===== config.mk =====
export PLATFORM = ihp-sg13g2
export DESIGN_NAME = clk_strobe_gen
export DESIGN_NICKNAME = d
export VERILOG_FILES = /design/src/rtl/clk_strobe_gen.sv
export SDC_FILE = /design/constraint.sdc
export NUM_CORES = 1
export LEC_CHECK = 0
export ABC_AREA = 1
export ABC_CLOCK_PERIOD_IN_PS = 2150
export CELL_PAD_IN_SITES_DETAIL_PLACEMENT = 0
export CELL_PAD_IN_SITES_GLOBAL_PLACEMENT = 1
export CORE_MARGIN = 20
export CORE_UTILIZATION = 45
export CTS_BUF_LIST = sg13g2_buf_16
export CTS_CLUSTER_DIAMETER = 40
export CTS_CLUSTER_SIZE = 7
export DETAILED_ROUTE_END_ITERATION = 10
export DONT_BUFFER_PORTS = 1
export PLACE_DENSITY_LB_ADDON = 0.25
export SYNTH_ARGS = -nofsm -noshare
export SYNTH_HDL_FRONTEND = slang
export SYNTH_SLANG_ARGS = --single-unit

===== constraint.sdc =====
create_clock -name clk -period 2.15 [get_ports clk]
set_input_delay 0.1075 -clock clk [delete_from_list [all_inputs] [get_ports clk]]
set_output_delay 0.1075 -clock clk [all_outputs]
set_load 0.02 [all_outputs]

===== src/rtl/clk_strobe_gen.sv =====
// clk_strobe_gen: NCO clock-enable generator with warm-up hold-off; define CLK_STROBE_GEN_CNT_EN to add the stb_cnt strobe counter
module clk_strobe_gen #(
  parameter int W      = 32,
  parameter int WARMUP = 1024,
  parameter int CW     = 16
) (
  input  logic         clk,
  input  logic         rst_n,
  input  logic         en,
  input  logic         phase_clr,
  input  logic [W-1:0] inc_in,
  input  logic         inc_ld,
  output logic [W-1:0] inc_cur,
  output logic         ready,
  output logic         stb,
  output logic         stb_180
`ifdef CLK_STROBE_GEN_CNT_EN
  ,
  output logic [CW-1:0] stb_cnt
`endif
);
  localparam int WCW = $clog2(WARMUP + 1);
  logic [W-1:0]   acc, pend, acc_nxt, inc_nxt, pend_nxt;
  logic [W:0]     sum;
  logic [WCW-1:0] warm_cnt;
  logic           pend_v, pend_v_nxt, add, carry, xfer, stb_nxt, stb_180_nxt;
  // phase add, strobe decode and glitch-free increment hand-off (only at wrap, idle or warm-up)
  always_comb begin
    add         = ready & en & ~phase_clr;
    sum         = {1'b0, acc} + {1'b0, inc_cur};
    carry       = add & sum[W];
    xfer        = ~ready | (inc_cur == '0) | carry;
    stb_nxt     = carry;
    stb_180_nxt = add & ~acc[W-1] & sum[W-1] & ~sum[W];
    acc_nxt     = phase_clr ? '0 : add ? sum[W-1:0] : acc;
    pend_nxt    = inc_ld ? inc_in : pend;
    inc_nxt     = (inc_ld & xfer) ? inc_in : (pend_v & xfer) ? pend : inc_cur;
    pend_v_nxt  = inc_ld ? ~xfer : (pend_v & ~xfer);
  end
  // warm-up counter; ready latches once WARMUP edges have passed since reset release
  always_ff @(posedge clk) begin
    if (!rst_n) begin
      warm_cnt <= '0;
      ready    <= 1'b0;
    end else if (!ready) begin
      warm_cnt <= warm_cnt + 1'b1;
      ready    <= (warm_cnt == WCW'(WARMUP - 1));
    end
  end
  // phase accumulator, increment registers and registered strobes
  always_ff @(posedge clk) begin
    if (!rst_n) begin
      acc     <= '0;
      inc_cur <= '0;
      pend    <= '0;
      pend_v  <= 1'b0;
      stb     <= 1'b0;
      stb_180 <= 1'b0;
    end else begin
      acc     <= acc_nxt;
      inc_cur <= inc_nxt;
      pend    <= pend_nxt;
      pend_v  <= pend_v_nxt;
      stb     <= stb_nxt;
      stb_180 <= stb_180_nxt;
    end
  end
`ifdef CLK_STROBE_GEN_CNT_EN
  // strobe counter advances on the same edge that raises stb
  always_ff @(posedge clk) begin
    if (!rst_n || phase_clr) stb_cnt <= '0;
    else if (stb_nxt) stb_cnt <= stb_cnt + 1'b1;
  end
`else
  logic unused_cw;
  assign unused_cw = ^CW;
`endif
endmodule


## After elaboration in Yosys (flattened, before gate mapping)

Cells that the tools add are included.

| storage, ports and cells | value |
|---|---|
| bits in registers | 111 |
| output and inout bits | 35 |
| logic and storage cells | 35 |

| operators by class | value |
|---|---|
| add/sub/neg operators | 2 |
| equality and inequality tests | 1 |
| muxes and demuxes | 4 |
| bitwise logic cells | 17 |
| reductions and logical operators | 3 |

Operator list:

| kind | count |
|---|---|
| 2-to-1 mux 32 bit | 2 |
| adder 32 x 32 -> 33 bit | 1 |
| logical NOT 32 bit | 1 |
| adder 11 x 1 -> 11 bit, second input constant | 1 |
| == test 11 x 10 -> 1 bit, second input constant | 1 |
| bitwise AND 1 bit | 9 |
| inverter 1 bit | 6 |
| 2-to-1 mux 1 bit | 2 |
| bitwise OR 1 bit | 2 |
| nonzero test 2 bit | 1 |
| OR reduction 2 bit | 1 |

## Longest topological paths before layout

Gate-level depths: netlist (run 1).

| logic depth | value |
|---|---|
| depth in word-level cells | 7 |
| gate-level depth with buffers | 40 |

## Worst setup path after synthesis (run 1)

No wires, ideal clock.

| timing | value |
|---|---|
| kind | register to register |
| from | reg inc_cur[0] |
| to | reg inc_cur[22] |
| library setup time | 0.121 ns |
| arrival | 2.304 ns |
| data required time | 2.029 ns |
| slack | -0.275 ns |
| stages on the path, launching flop included | 41 |
| path buffers | 2 |
| clock period less this slack | 2.425 ns |
| path through | dfrbpq_1 > nand2_2 > o21ai_1 > nand2_2 > nand3_1 > nand3_1 > nand2_2 > nand2_2 > nand2_2 > nand2_2 > nand2_2 > nand2_2 > nand2_2 > nand2_2 > nand2_2 > nand2_2 > nand2_2 > nand2_2 > [... 5 more ...] > nand2_2 > nand2_2 > nand2_2 > nand2_2 > nand2_2 > nand2_2 > nand2_2 > nand2_2 > nand2_2 > nand2_2 > nand2_2 > nand2_2 > nand2b_2 > buf_8 > buf_16 > nand2_2 > nand2_2 > a21oi_2 |

| on the way | value |
|---|---|
| word-level cells in the longest chain between the ends | 5 |

RTL lines:

| element | line | source |
|---|---|---|
| start, declared | 13 | `output logic [W-1:0] inc_cur,` |
| start signal, assigned | 61 | `inc_cur <= inc_nxt;` |
| adder 32 x 32 -> 33 bit or logical NOT 32 bit (tied branches) | 30, 32 |  |
| bitwise AND 1 bit or bitwise OR 1 bit (tied branches) | 31, 32 |  |
| bitwise OR 1 bit * | 32 | `xfer = ~ready \| (inc_cur == '0) \| carry;` |
| bitwise AND 1 bit | 37 | `inc_nxt = (inc_ld & xfer) ? inc_in : (pend_v & xfer) ? pend : inc_cur;` |
| 2-to-1 mux 32 bit or nonzero test 2 bit (tied branches) | n/a |  |

Every way passes the cells marked *; elsewhere a longest branch is shown, timed or not.
A chain may end at the register's enable or synchronous reset.

## Worst setup path after layout (run 1)

| timing | value |
|---|---|
| from | reg inc_cur[1] |
| to | reg acc[31] |

| on the way | value |
|---|---|
| word-level cells in the longest chain between the ends | 1 |

RTL lines:

| element | line | source |
|---|---|---|
| adder 32 x 32 -> 33 bit | 30 | `sum = {1'b0, acc} + {1'b0, inc_cur};` |
| end signal, assigned | 60 | `acc <= acc_nxt;` |
| end, declared | 23 | `logic [W-1:0] acc, pend, acc_nxt, inc_nxt, pend_nxt;` |

No other way between the ends.

==> results of run 1 <==
[final cells by class]
class	count	area (sq um)	share of cell area (%)
clock buffers	17	771	4.83
clock inverters	15	81.6	0.512
inverters	95	546	3.42
multi-input cells	620	6080	38.1
flip-flops and latches	111	5440	34.1
tie cells	111	806	5.05
repair buffers	228	2230	14.0
[per-stage QoR]
stage / std cells / utilization [%] / setup WS [ns]
after global routing: 1197 / 59.3 / -0.708
final: 1197 / 59.3 / -0.475
after global placement: 1081 / 51.5 / -0.336
after CTS: 1254 / 59.6 / -0.362
after detailed placement: 1081 / 51.5 / -0.366
after floorplan: 972 / - / -0.214
[power breakdown]
part,internal [mW],switching [mW]
Sequential,2.89,0.0444
Clock,1.16,0.626
Combinational,0.188,0.276
[cells in the mapped netlist (4+ instances only)]
master | instances | area share (%)
inv_1 | 94 | 4.1
buf_1 | 21 | 1.2
xor2_1 | 23 | 2.7
nor2_1 | 59 | 3.4
nor3_1 | 13 | 0.95
buf_16 | 6 | 2.2
a21oi_1 | 89 | 6.5
nand2b_2 | 5 | 0.58
nor2b_1 | 8 | 0.58
nand2_1 | 130 | 7.6
nand3_1 | 9 | 0.66
xnor2_1 | 4 | 0.47
nand4_1 | 5 | 0.44
buf_8 | 4 | 0.76
a21oi_2 | 26 | 3.0
nor4_1 | 6 | 0.53
nand2b_1 | 65 | 4.7
o21ai_1 | 38 | 2.8
dfrbpq_1 | 111 | 44
nand2_2 | 129 | 11
[registers in the layout (all words and copies together), names as in the netlist]
name      flops
pend         32
pend_v        1
ready         1
inc_cur      32
stb           1
warm_cnt     11
stb_180       1
acc          32
[what timing repair did]
item | in CTS | in global routing
gates resized for setup | 57 | 52
setup buffers | 142 | 23
pin swaps | 11 | 6
endpoints found under the setup margin | 38 | 51
[per-layer routing]
metal   global-route usage, %  vias to the layer above
Metal5                      0                        -
Metal4                  0.264                        0
Metal3                   12.5                       61
Metal2                   21.3                     2571
Metal1                      -                     3342
[how the worst max path moves through the flow]
stage	from	end	slack [ns]	cells past startpoint
floorplan	inc_cur[0]	inc_cur[22]	-0.21	40
global placement	acc[1]	inc_cur[11]	-0.34	40
detailed placement	acc[1]	inc_cur[14]	-0.37	40
CTS	acc[0]	stb_180	-0.36	35
global route	inc_cur[1]	acc[31]	-0.71	37
finish	inc_cur[1]	acc[31]	-0.48	37
[critical path, delay by kind of cell, from the launching register on]
family                 cells  cell delay, ns
AOI/OAI and AO/OA          2            0.18
buffers and inverters      3            0.26
and+or+nand+nor           32            1.86
DFF                        1            0.20
[cells by family (layout without fill, tap and decap cells)]
family                 after synthesis  in the layout
buffers and inverters              130            355
other                                1            111
XOR/XNOR                            27             27
flip-flops                         111            111
AO/OA/AOI/OAI                      153            153
AND/OR/NAND/NOR                    440            440
==> results.txt, run 1 <==
via count -> 5974
Metal2 WL -> 13900 um
fillers -> 1526
element type at the critical path end -> flop
post-synthesis simple-gate area fraction -> 32.0%
placed cell areas -> 0.0139 sq mm
fmax -> 381 MHz
Setup CP Type -> flop to flop
worst rel slew slack -> 85.1%
initial antenna violation count -> 0
CP Data Required Time -> 2.25 ns
worst-path maximum fanout -> 4
synthesized area -> 0.0124 sq mm
crit path DAT -> 2.72 ns
failing checks -> hold timing, fanout limit, setup timing
Row Count -> 43
worst hold path type -> input pin to flop
Pwr Density -> 325 mW/mm^2
CTS tree -> built
most frequent cells in the layout -> buf_1 (185), nand2_2 (162), tiehi (111)
Hold Violations, Final -> 36
CP startpoint kind -> flop
Worst Hold Path Cells -> 2
Main synth FF type -> dfrbpq_1
R2R Setup Slk -> -0.48 ns
global-route wire length before repair -> 39800 um
dpl hpwl -> 18100 um
Via density -> 4.99
Metal3 routed WL -> 10500 um
overall power -> 5.19 mW
Peak VDD IR -> 8.14 mV
Gate Count Post-Synth -> 862
Root Buffer -> buf_16
worst skew pair latency -> 0.22 ns
Max clock buf depth -> 2
mux cell area share after synthesis -> 0%
Total Neg Setup Slack -> -14.08 ns
gr usage total -> 8.25%
Chip Width -> 206 um
sequential element share of the synthesized area -> 43.7%
Leakage Power -> 772 nW
die height -> 206 um
most common cell after layout, fill and taps aside -> buf_1
cell mode on critical path -> nand2_2
Metal4 Wirelength -> 347 um
core area -> 0.0269 sq mm
area grow syn2layout -> 28.3%
Fin Clk Skew -> 0.00283 ns
fin. max-slew vios -> 0
pins over their fanout limit -> 1
RSZ-0062 raised after global routing -> yes
Ys Warns -> 1
Post-Layout Inst Area -> 0.0160 sq mm
vias in the first global route -> 6285
smallest hold slack -> -0.0153 ns
Final Cycle Share -> 122%
largest family of logic cells by synthesized area -> simple AND/OR/NAND/NOR gates
WL/cell -> 20.6 um
Hold EP -> inc_cur[11]
cts hold-fix bufs -> 0
Initial Utilization -> 46.2%
Initial DRC Count -> 230
Routed WL -> 24700 um
slowest stage delay, CP -> 0.20 ns
TritonCTS buffer count -> 17
R2R Path Start -> inc_cur[1]
Residual DRC -> 0
CTS Sinks -> 111
critical path's slowest cell -> dfrbpq_2
htree depth -> 4
post-synthesis cell type count -> 30
Tmin final -> 2.63 ns
synthesized flop and latch total -> 111
Overflow after GRT -> 0
Top Metal Used -> Metal4
outcome -> complete, but fails checks
final-report setup violation count -> 42
Final nets -> 1221
drt pass-1 iters -> 6
Compound-Gate Fraction of Synth Area -> 12.3%
Final ANT Viol Nets -> 0
XOR/XNOR Fraction of Synth Area -> 3.15%
PnR worst setup slack -> -0.475 ns
r2r worst-path depth -> 37
Tapcell Cnt -> 0
Max-cap violations -> 0
worst r2r dst -> acc[31]
Placer Congestion -> 0.486
buffers added on ports -> 0
largest net degree at the start of global routing -> 59
Tightest Pin Transition -> 0.374 ns
share of cells above drive strength 1 -> 23.1%
Die ar. -> 0.0425 sq mm
antenna cells -> 0
I/O Pins -> 72
Clk pin slew, worst setup/hold paths -> 0.03 ns
syn_area_per_cell -> 14.4 sq um
hold wc startpoint -> rst_n
Note: power is estimated with default switching activity, not from simulation.
==> inputs of run 2 (changes only) <==
--- a/config.mk
+++ b/config.mk
@@ -5,10 +5,10 @@
 export SDC_FILE = /design/constraint.sdc
 export NUM_CORES = 1
 export LEC_CHECK = 0
-export ABC_AREA = 1
-export ABC_CLOCK_PERIOD_IN_PS = 2150
+export ABC_AREA = 0
 export CELL_PAD_IN_SITES_DETAIL_PLACEMENT = 0
 export CELL_PAD_IN_SITES_GLOBAL_PLACEMENT = 1
+export CORE_ASPECT_RATIO = 1.75
 export CORE_MARGIN = 20
 export CORE_UTILIZATION = 45
 export CTS_BUF_LIST = sg13g2_buf_16
==> results.txt, run 2 <==
outcome -> complete, but fails checks (unchanged)
failing checks -> hold timing, fanout limit (was hold timing, fanout limit, setup timing)
Chip Width -> 168 um (was 206 um)
Residual DRC -> 0 (unchanged)
fmax -> 495 MHz (was 381 MHz)
post-synthesis cell type count -> 33 (was 30)
Clk pwr share -> 34.7% (was 34.4%)
worst hold path type -> input pin to flop (unchanged)
switching part of the total power -> 17.0% (was 18.2%)
TritonCTS buffer count -> 17 (unchanged)
fillers -> 1634 (was 1526)
post-synth top area cell -> dfrbpq_1 (unchanged)
Clk pin slew, worst setup/hold paths -> 0.03 ns (about the same)
multi-input logic area -> 0.00640 sq mm (was 0.00608 sq mm)
Placer Congestion -> 0.517 (was 0.486)
I/O Pins -> 72 (unchanged)
Peak VDD IR -> 4.34 mV (was 8.14 mV)
overall power -> 5.03 mW (was 5.19 mW)
fin. max-slew vios -> 0 (unchanged)
Main synth FF type -> dfrbpq_1 (unchanged)
via count -> 6367 (was 5974)
drt pass-1 iters -> 4 (was 6)
NetSw -> 0.855 mW (was 0.946 mW)
Tapcell Cnt -> 0 (unchanged)
Setup CP Type -> flop to flop (unchanged)
worst-path maximum fanout -> 4 (unchanged)
Logic pwr share -> 7.2% (was 9.0%)
worst skew pair latency -> 0.23 ns (was 0.22 ns)
register area -> 0.00545 sq mm (was 0.00544 sq mm)
die height -> 264 um (was 206 um)
final core occ -> 55.5% (was 59.3%)
global-route wire length before repair -> 40900 um (was 39800 um)
Max clock buf depth -> 2 (unchanged)
Metal2 WL -> 14900 um (was 13900 um)
Routed WL -> 26900 um (was 24700 um)
Final Cycle Share -> 94.0% (was 122%)
share of cells above drive strength 1 -> 4.90% (was 23.1%)
RSZ-0062 raised after global routing -> yes (unchanged)
Fin Clk Skew -> 0.0194 ns (was 0.00283 ns)
Initial DRC Count -> 315 (was 230)
Via density -> 5.78 (was 4.99)
Metal4 Wirelength -> 1080 um (was 347 um)
placed cell areas -> 0.0137 sq mm (was 0.0139 sq mm)
Pint -> 4.18 mW (was 4.25 mW)
Synth top cells by count -> dfrbpq_1 (111), nor2_1 (111), nand2_1 (102) (was nand2_1 (130), nand2_2 (129), dfrbpq_1 (111))
element type at the critical path end -> flop (unchanged)
Post-Layout Inst Area -> 0.0155 sq mm (was 0.0160 sq mm)
initial antenna violation count -> 0 (unchanged)
synthesized flop and latch total -> 111 (unchanged)
Max-cap violations -> 0 (unchanged)
Pwr Density -> 325 mW/mm^2 (about the same)
smallest hold slack -> -0.00341 ns (was -0.0153 ns)
Overflow after GRT -> 0 (unchanged)
CTS Sinks -> 111 (unchanged)
sequential element share of the synthesized area -> 42.3% (was 43.7%)
Final ANT Viol Nets -> 0 (unchanged)
synthesized area -> 0.0129 sq mm (was 0.0124 sq mm)
CP Data Required Time -> 2.24 ns (was 2.25 ns)
Gate Count Post-Synth -> 898 (was 862)
Flop pwr share -> 58.1% (was 56.6%)
Hold Violations, Final -> 5 (was 36)
worst rel slew slack -> 85.2% (was 85.1%)
pins over their fanout limit -> 2 (was 1)
Tmin final -> 2.02 ns (was 2.63 ns)
syn_area_per_cell -> 14.3 sq um (was 14.4 sq um)
Initial Utilization -> 46.1% (was 46.2%)
Leakage Power -> 837 nW (was 772 nW)
Die ar. -> 0.0442 sq mm (was 0.0425 sq mm)
WL/cell -> 24.4 um (was 20.6 um)
core area -> 0.0279 sq mm (was 0.0269 sq mm)
R2R Setup Slk -> 0.13 ns (was -0.48 ns)
largest cells by area after synthesis -> dfrbpq_1 (42%), o21ai_1 (6.6%), nor2_1 (6.3%), xnor2_1 (5.9%), nand2_1 (5.8%) (was dfrbpq_1 (44%), nand2_2 (11%), nand2_1 (7.6%), a21oi_1 (6.5%), nand2b_1 (4.7%))
Root Buffer -> buf_16 (unchanged)
final-report setup violation count -> 0 (was 42)
antenna cells -> 0 (unchanged)
Row Count -> 58 (was 43)
Metal3 routed WL -> 10800 um (was 10500 um)
largest net degree at the start of global routing -> 42 (was 59)
Yosys top cell area share -> 42.3% (was 43.7%)
most frequent cells in the layout -> nor2_1 (111), tiehi (111), buf_1 (107) (was buf_1 (185), nand2_2 (162), tiehi (111))
CTS tree -> built (unchanged)
CP startpoint kind -> flop (unchanged)
dpl hpwl -> 20700 um (was 18100 um)
area grow syn2layout -> 20.5% (was 28.3%)
gr usage total -> 8.21% (was 8.25%)
vias in the first global route -> 6183 (was 6285)
buffers added on ports -> 0 (unchanged)
htree depth -> 4 (unchanged)
Tightest Pin Transition -> 0.371 ns (was 0.374 ns)
Ys Warns -> 1 (unchanged)
Final nets -> 1140 (was 1221)
biggest regs -> acc x32, inc_cur x32, pend x32 (unchanged)
crit path DAT -> 2.11 ns (was 2.72 ns)
## run 2: cell count changes after synthesis, sizes merged, moves of 41 or more
cell    before  now
xnor2        4   52
buf         35   88
nor2        62  112
a21oi      115   68
inv         95   54
nand2b      70    9
o21ai       38   93
nand2      259  102
## run 2: through the flow
stage | std cells | hold WS [ns] | worst slack (ns) | TNS (ns)
final | 1102 | -0.00341 | 0.130 | 0
after global routing | 1102 | 0.0104 | -0.0525 | -0.327
after CTS | 1084 | 0.00315 | 0.0534 | 0
after detailed placement | 1030 | 0.223 | 0.0662 | 0
after global placement | 1030 | 0.221 | 0.0663 | 0
after floorplan | 1008 | 0.217 | 0.108 | 0
## run 2: cell type report
type | instances | share of cell area [%]
tie | 111 | 5.20
multi-input combinational | 644 | 41.3
timing repair buffer | 164 | 11.3
sequential | 111 | 35.2
clock buffer | 17 | 4.98
clock inverter | 1 | 0.0352
inverter | 54 | 1.93
## run 2: power by group through the flow
stage | Sequential (mW) | Clock [mW] | Combinational (mW)
6_report | 2.92 | 1.75 | 0.362
3_3_place_gp | 2.94 | 0 | 0.299
4_1_cts | 2.92 | 1.78 | 0.347
5_1_grt | 2.93 | 1.85 | 0.405
3_5_place_dp | 2.94 | 0 | 0.298
2_1_floorplan | 2.95 | 0 | 0.228
## run 2: what timing repair did
| item | CTS | global route |
|---|---|---|
| gates resized for setup | 0 | 39 |
| hold buffers | 36 | 4 |
| endpoints found under the setup margin | 0 | 39 |
| endpoints found under the hold margin | 51 | 11 |
| setup buffers | 0 | 14 |
## run 2: metal layers
| layer | vias up | part of all wire [%] | global-route usage [%] |
|---|---|---|---|
| Metal1 | 3402 | - | - |
| Metal2 | 2822 | 56 | 22.3 |
| Metal3 | 141 | 40 | 11.6 |
| Metal4 | 2 | 4.0 | 0.320 |
| Metal5 | - | 0.11 | 0 |
## run 2: worst paths after layout
path | cells after the start | start | end
min reg2reg | 2 | pend[13] | pend[13]
min | 2 | rst_n | inc_cur[13]
max | 13 | inc_cur[1] | acc[17]
max reg2reg | 13 | inc_cur[1] | acc[17]
## run 2: cell families (layout without fill, tap and decap cells)
logic type / after synthesis / after routing / synth area share (%)
simple gates: 343 / 343 / 22.8
compound gates: 220 / 220 / 17.5
buf+inv: 142 / 236 / 8.01
flops: 111 / 111 / 42.3
xor+xnor: 75 / 75 / 8.47
mux: 6 / 6 / 0.847
other cells: 1 / 111 / 0.0565
## run 2: worst max-delay path, stage by stage, from the launching register on
cell and delay, ns:
dfrbpq_2 0.19, a22oi_1 0.11, o21ai_1 0.11, a221oi_1 0.25, buf_2 0.15, o21ai_1 0.12, buf_1 0.11, a21o_1 0.16
o21ai_1 0.16, nand3_1 0.13, a21oi_2 0.11, xor2_1 0.09, or3_1 0.14, a21oi_1 0.07
==> inputs of run 3 (changes only) <==
--- a/config.mk
+++ b/config.mk
@@ -6,9 +6,9 @@
 export NUM_CORES = 1
 export LEC_CHECK = 0
 export ABC_AREA = 0
+export CAP_MARGIN = 20
 export CELL_PAD_IN_SITES_DETAIL_PLACEMENT = 0
 export CELL_PAD_IN_SITES_GLOBAL_PLACEMENT = 1
-export CORE_ASPECT_RATIO = 1.75
 export CORE_MARGIN = 20
 export CORE_UTILIZATION = 45
 export CTS_BUF_LIST = sg13g2_buf_16
==> results.txt, run 3 (same netlist as run 2, synthesis figures left out) <==
outcome -> complete, but fails checks (unchanged)
failing checks -> fanout limit (was hold timing, fanout limit)
core area -> 0.0274 sq mm (was 0.0279 sq mm)
Clk pin slew, worst setup/hold paths -> 0.03 ns (about the same)
Via density -> 5.87 (was 5.78)
CTS tree -> built (unchanged)
Placer Congestion -> 0.501 (was 0.517)
Hold Violations, Final -> 0 (was 5)
Initial Utilization -> 46.9% (was 46.1%)
Pint -> 4.17 mW (was 4.18 mW)
worst skew pair latency -> 0.22 ns (was 0.23 ns)
final-report setup violation count -> 0 (unchanged)
Pwr Density -> 328 mW/mm^2 (was 325 mW/mm^2)
Setup CP Type -> flop to flop (unchanged)
htree depth -> 4 (unchanged)
via count -> 6409 (was 6367)
most frequent cells in the layout -> tiehi (111), nor2_1 (109), buf_1 (103) (was nor2_1 (111), tiehi (111), buf_1 (107))
Initial DRC Count -> 324 (was 315)
Flop pwr share -> 58.2% (was 58.1%)
Tapcell Cnt -> 0 (unchanged)
Routed WL -> 27100 um (was 26900 um)
share of cells above drive strength 1 -> 5.87% (was 4.90%)
area grow syn2layout -> 19.3% (was 20.5%)
worst rel slew slack -> 85.5% (was 85.2%)
fin. max-slew vios -> 0 (unchanged)
Tmin final -> 2.08 ns (was 2.02 ns)
Final Cycle Share -> 96.8% (was 94.0%)
WL/cell -> 24.9 um (was 24.4 um)
most common cell after layout, fill and taps aside -> tiehi
worst-path maximum fanout -> 7 (was 4)
largest net degree at the start of global routing -> 44 (was 42)
Residual DRC -> 0 (unchanged)
hold wc startpoint -> inc_ld (was rst_n)
biggest regs -> acc x32, inc_cur x32, pend x32 (unchanged)
CP startpoint kind -> flop (unchanged)
worst hold path type -> input pin to flop (unchanged)
placed insts -> 1018 (was 1030)
pins over their fanout limit -> 1 (was 2)
CTS Sinks -> 111 (unchanged)
buffers added on ports -> 0 (unchanged)
Tightest Pin Transition -> 0.364 ns (was 0.371 ns)
Root Buffer -> buf_16 (unchanged)
Chip Width -> 209 um (was 168 um)
gr usage total -> 8.13% (was 8.21%)
element type at the critical path end -> flop (unchanged)
Peak VDD IR -> 6.53 mV (was 4.34 mV)
smallest hold slack -> 0.00964 ns (was -0.00341 ns)
TritonCTS buffer count -> 17 (unchanged)
Top Metal Used -> Metal4 (was Metal5)
global-route wire length before repair -> 40900 um (about the same)
R2R Path Start -> acc[0] (was inc_cur[1])
Metal2 WL -> 14200 um (was 14900 um)
Final ANT Viol Nets -> 0 (unchanged)
Row Count -> 43 (was 58)
die height -> 209 um (was 264 um)
NetSw -> 0.859 mW (was 0.855 mW)
Metal3 routed WL -> 12300 um (was 10800 um)
dpl hpwl -> 20200 um (was 20700 um)
Die ar. -> 0.0437 sq mm (was 0.0442 sq mm)
Overflow after GRT -> 0 (unchanged)
Metal4 Wirelength -> 634 um (was 1080 um)
I/O Pins -> 72 (unchanged)
RSZ-0062 raised after global routing -> yes (unchanged)
Fin Clk Skew -> 0.00453 ns (was 0.0194 ns)
Clk pwr share -> 34.7% (about the same)
fmax -> 481 MHz (was 495 MHz)
antenna cells -> 0 (unchanged)
Max clock buf depth -> 2 (unchanged)
Worst setup startpoint -> acc[0] (was inc_cur[1])
Post-Layout Cell Count -> 1091 (was 1102)
Final nets -> 1129 (was 1140)
switching part of the total power -> 17.1% (was 17.0%)
Max-cap violations -> 0 (unchanged)
Logic pwr share -> 7.1% (was 7.2%)
drt pass-1 iters -> 4 (unchanged)
vias in the first global route -> 6208 (was 6183)
CP Data Required Time -> 2.21 ns (was 2.24 ns)
initial antenna violation count -> 0 (unchanged)
Leakage Power -> 819 nW (was 837 nW)
crit path DAT -> 2.15 ns (was 2.11 ns)
-- run 3: cell count changes in the layout (fill, tap and decap cells not counted), moves of 4 or more --
cell	delta
dlygate4sd3_1	-7
dfrbpq_1	-5
buf_2	+4
buf_1	-4
buf_8	-4
dfrbpq_2	+5
-- run 3: final cells by class --
| cell class | instances | area [sq um] |
|---|---|---|
| clock inverter | 1 | 5.44 |
| multi-input combinational | 644 | 6440 |
| sequential | 111 | 5460 |
| tie | 111 | 806 |
| inverter | 54 | 307 |
| clock buffer | 17 | 771 |
| timing repair buffer | 153 | 1550 |
| fill | 1564 | 12100 |
-- run 3: power groups by stage --
| stage | registers (mW) | clock network [mW] | logic [mW] |
|---|---|---|---|
| 4_1_cts | 2.92 | 1.76 | 0.347 |
| 3_3_place_gp | 2.95 | 0 | 0.297 |
| 6_report | 2.93 | 1.74 | 0.357 |
| 2_1_floorplan | 2.95 | 0 | 0.228 |
| 5_1_grt | 2.93 | 1.83 | 0.399 |
| 3_5_place_dp | 2.95 | 0 | 0.298 |
-- run 3: layer usage --
layer | vias to the layer above | GRT usage (%)
Metal1 | 3378 | -
Metal2 | 2908 | 19.9
Metal3 | 123 | 13.2
Metal4 | 0 | 0.0201
Metal5 | - | 0.0866
-- run 3: final timing paths --
kind / slack, ns / cells past startpoint / end
setup / recovery: 0.07 / 13 / inc_cur[9]
hold / removal: 0.01 / 2 / pend[12]
setup reg to reg: 0.07 / 13 / inc_cur[9]
hold reg to reg: 0.30 / 2 / pend[3]
-- run 3: timing repair --
action                     in CTS  in global routing
resized for setup               1                 39
pin swaps                       6                 19
setup endpoints to repair       1                 41
gates cloned                    0                  0
hold buffers                   32                  1
hold endpoints to repair       51                  1
setup buffers                   5                 19
-- run 3: per-stage QoR --
stage | util (%) | power, mW | setup slack, ns | instance area, sq um | TNS, ns
floorplan | - | 3.17 | 0.108 | 13600 | 0
global route | 56.0 | 5.16 | -0.126 | 15300 | -1.48
global placement | 49.9 | 3.24 | -0.0458 | 13700 | -0.0458
finish | 56.0 | 5.03 | 0.0689 | 15300 | 0
detailed placement | 49.9 | 3.24 | -0.0440 | 13700 | -0.0440
CTS | 54.8 | 5.03 | 0.0159 | 15000 | 0
-- run 3: worst max-delay path, cell delays in order (launching register included) --
cell and delay, ns:
dfrbpq_2 0.19, a22oi_1 0.12, o21ai_1 0.12, a221oi_1 0.20, a22oi_1 0.16, a21o_1 0.15
and2_2 0.11, a221oi_1 0.16, o21ai_1 0.16, buf_8 0.13, buf_1 0.14, nand3b_1 0.08
o21ai_1 0.05, a221oi_1 0.16
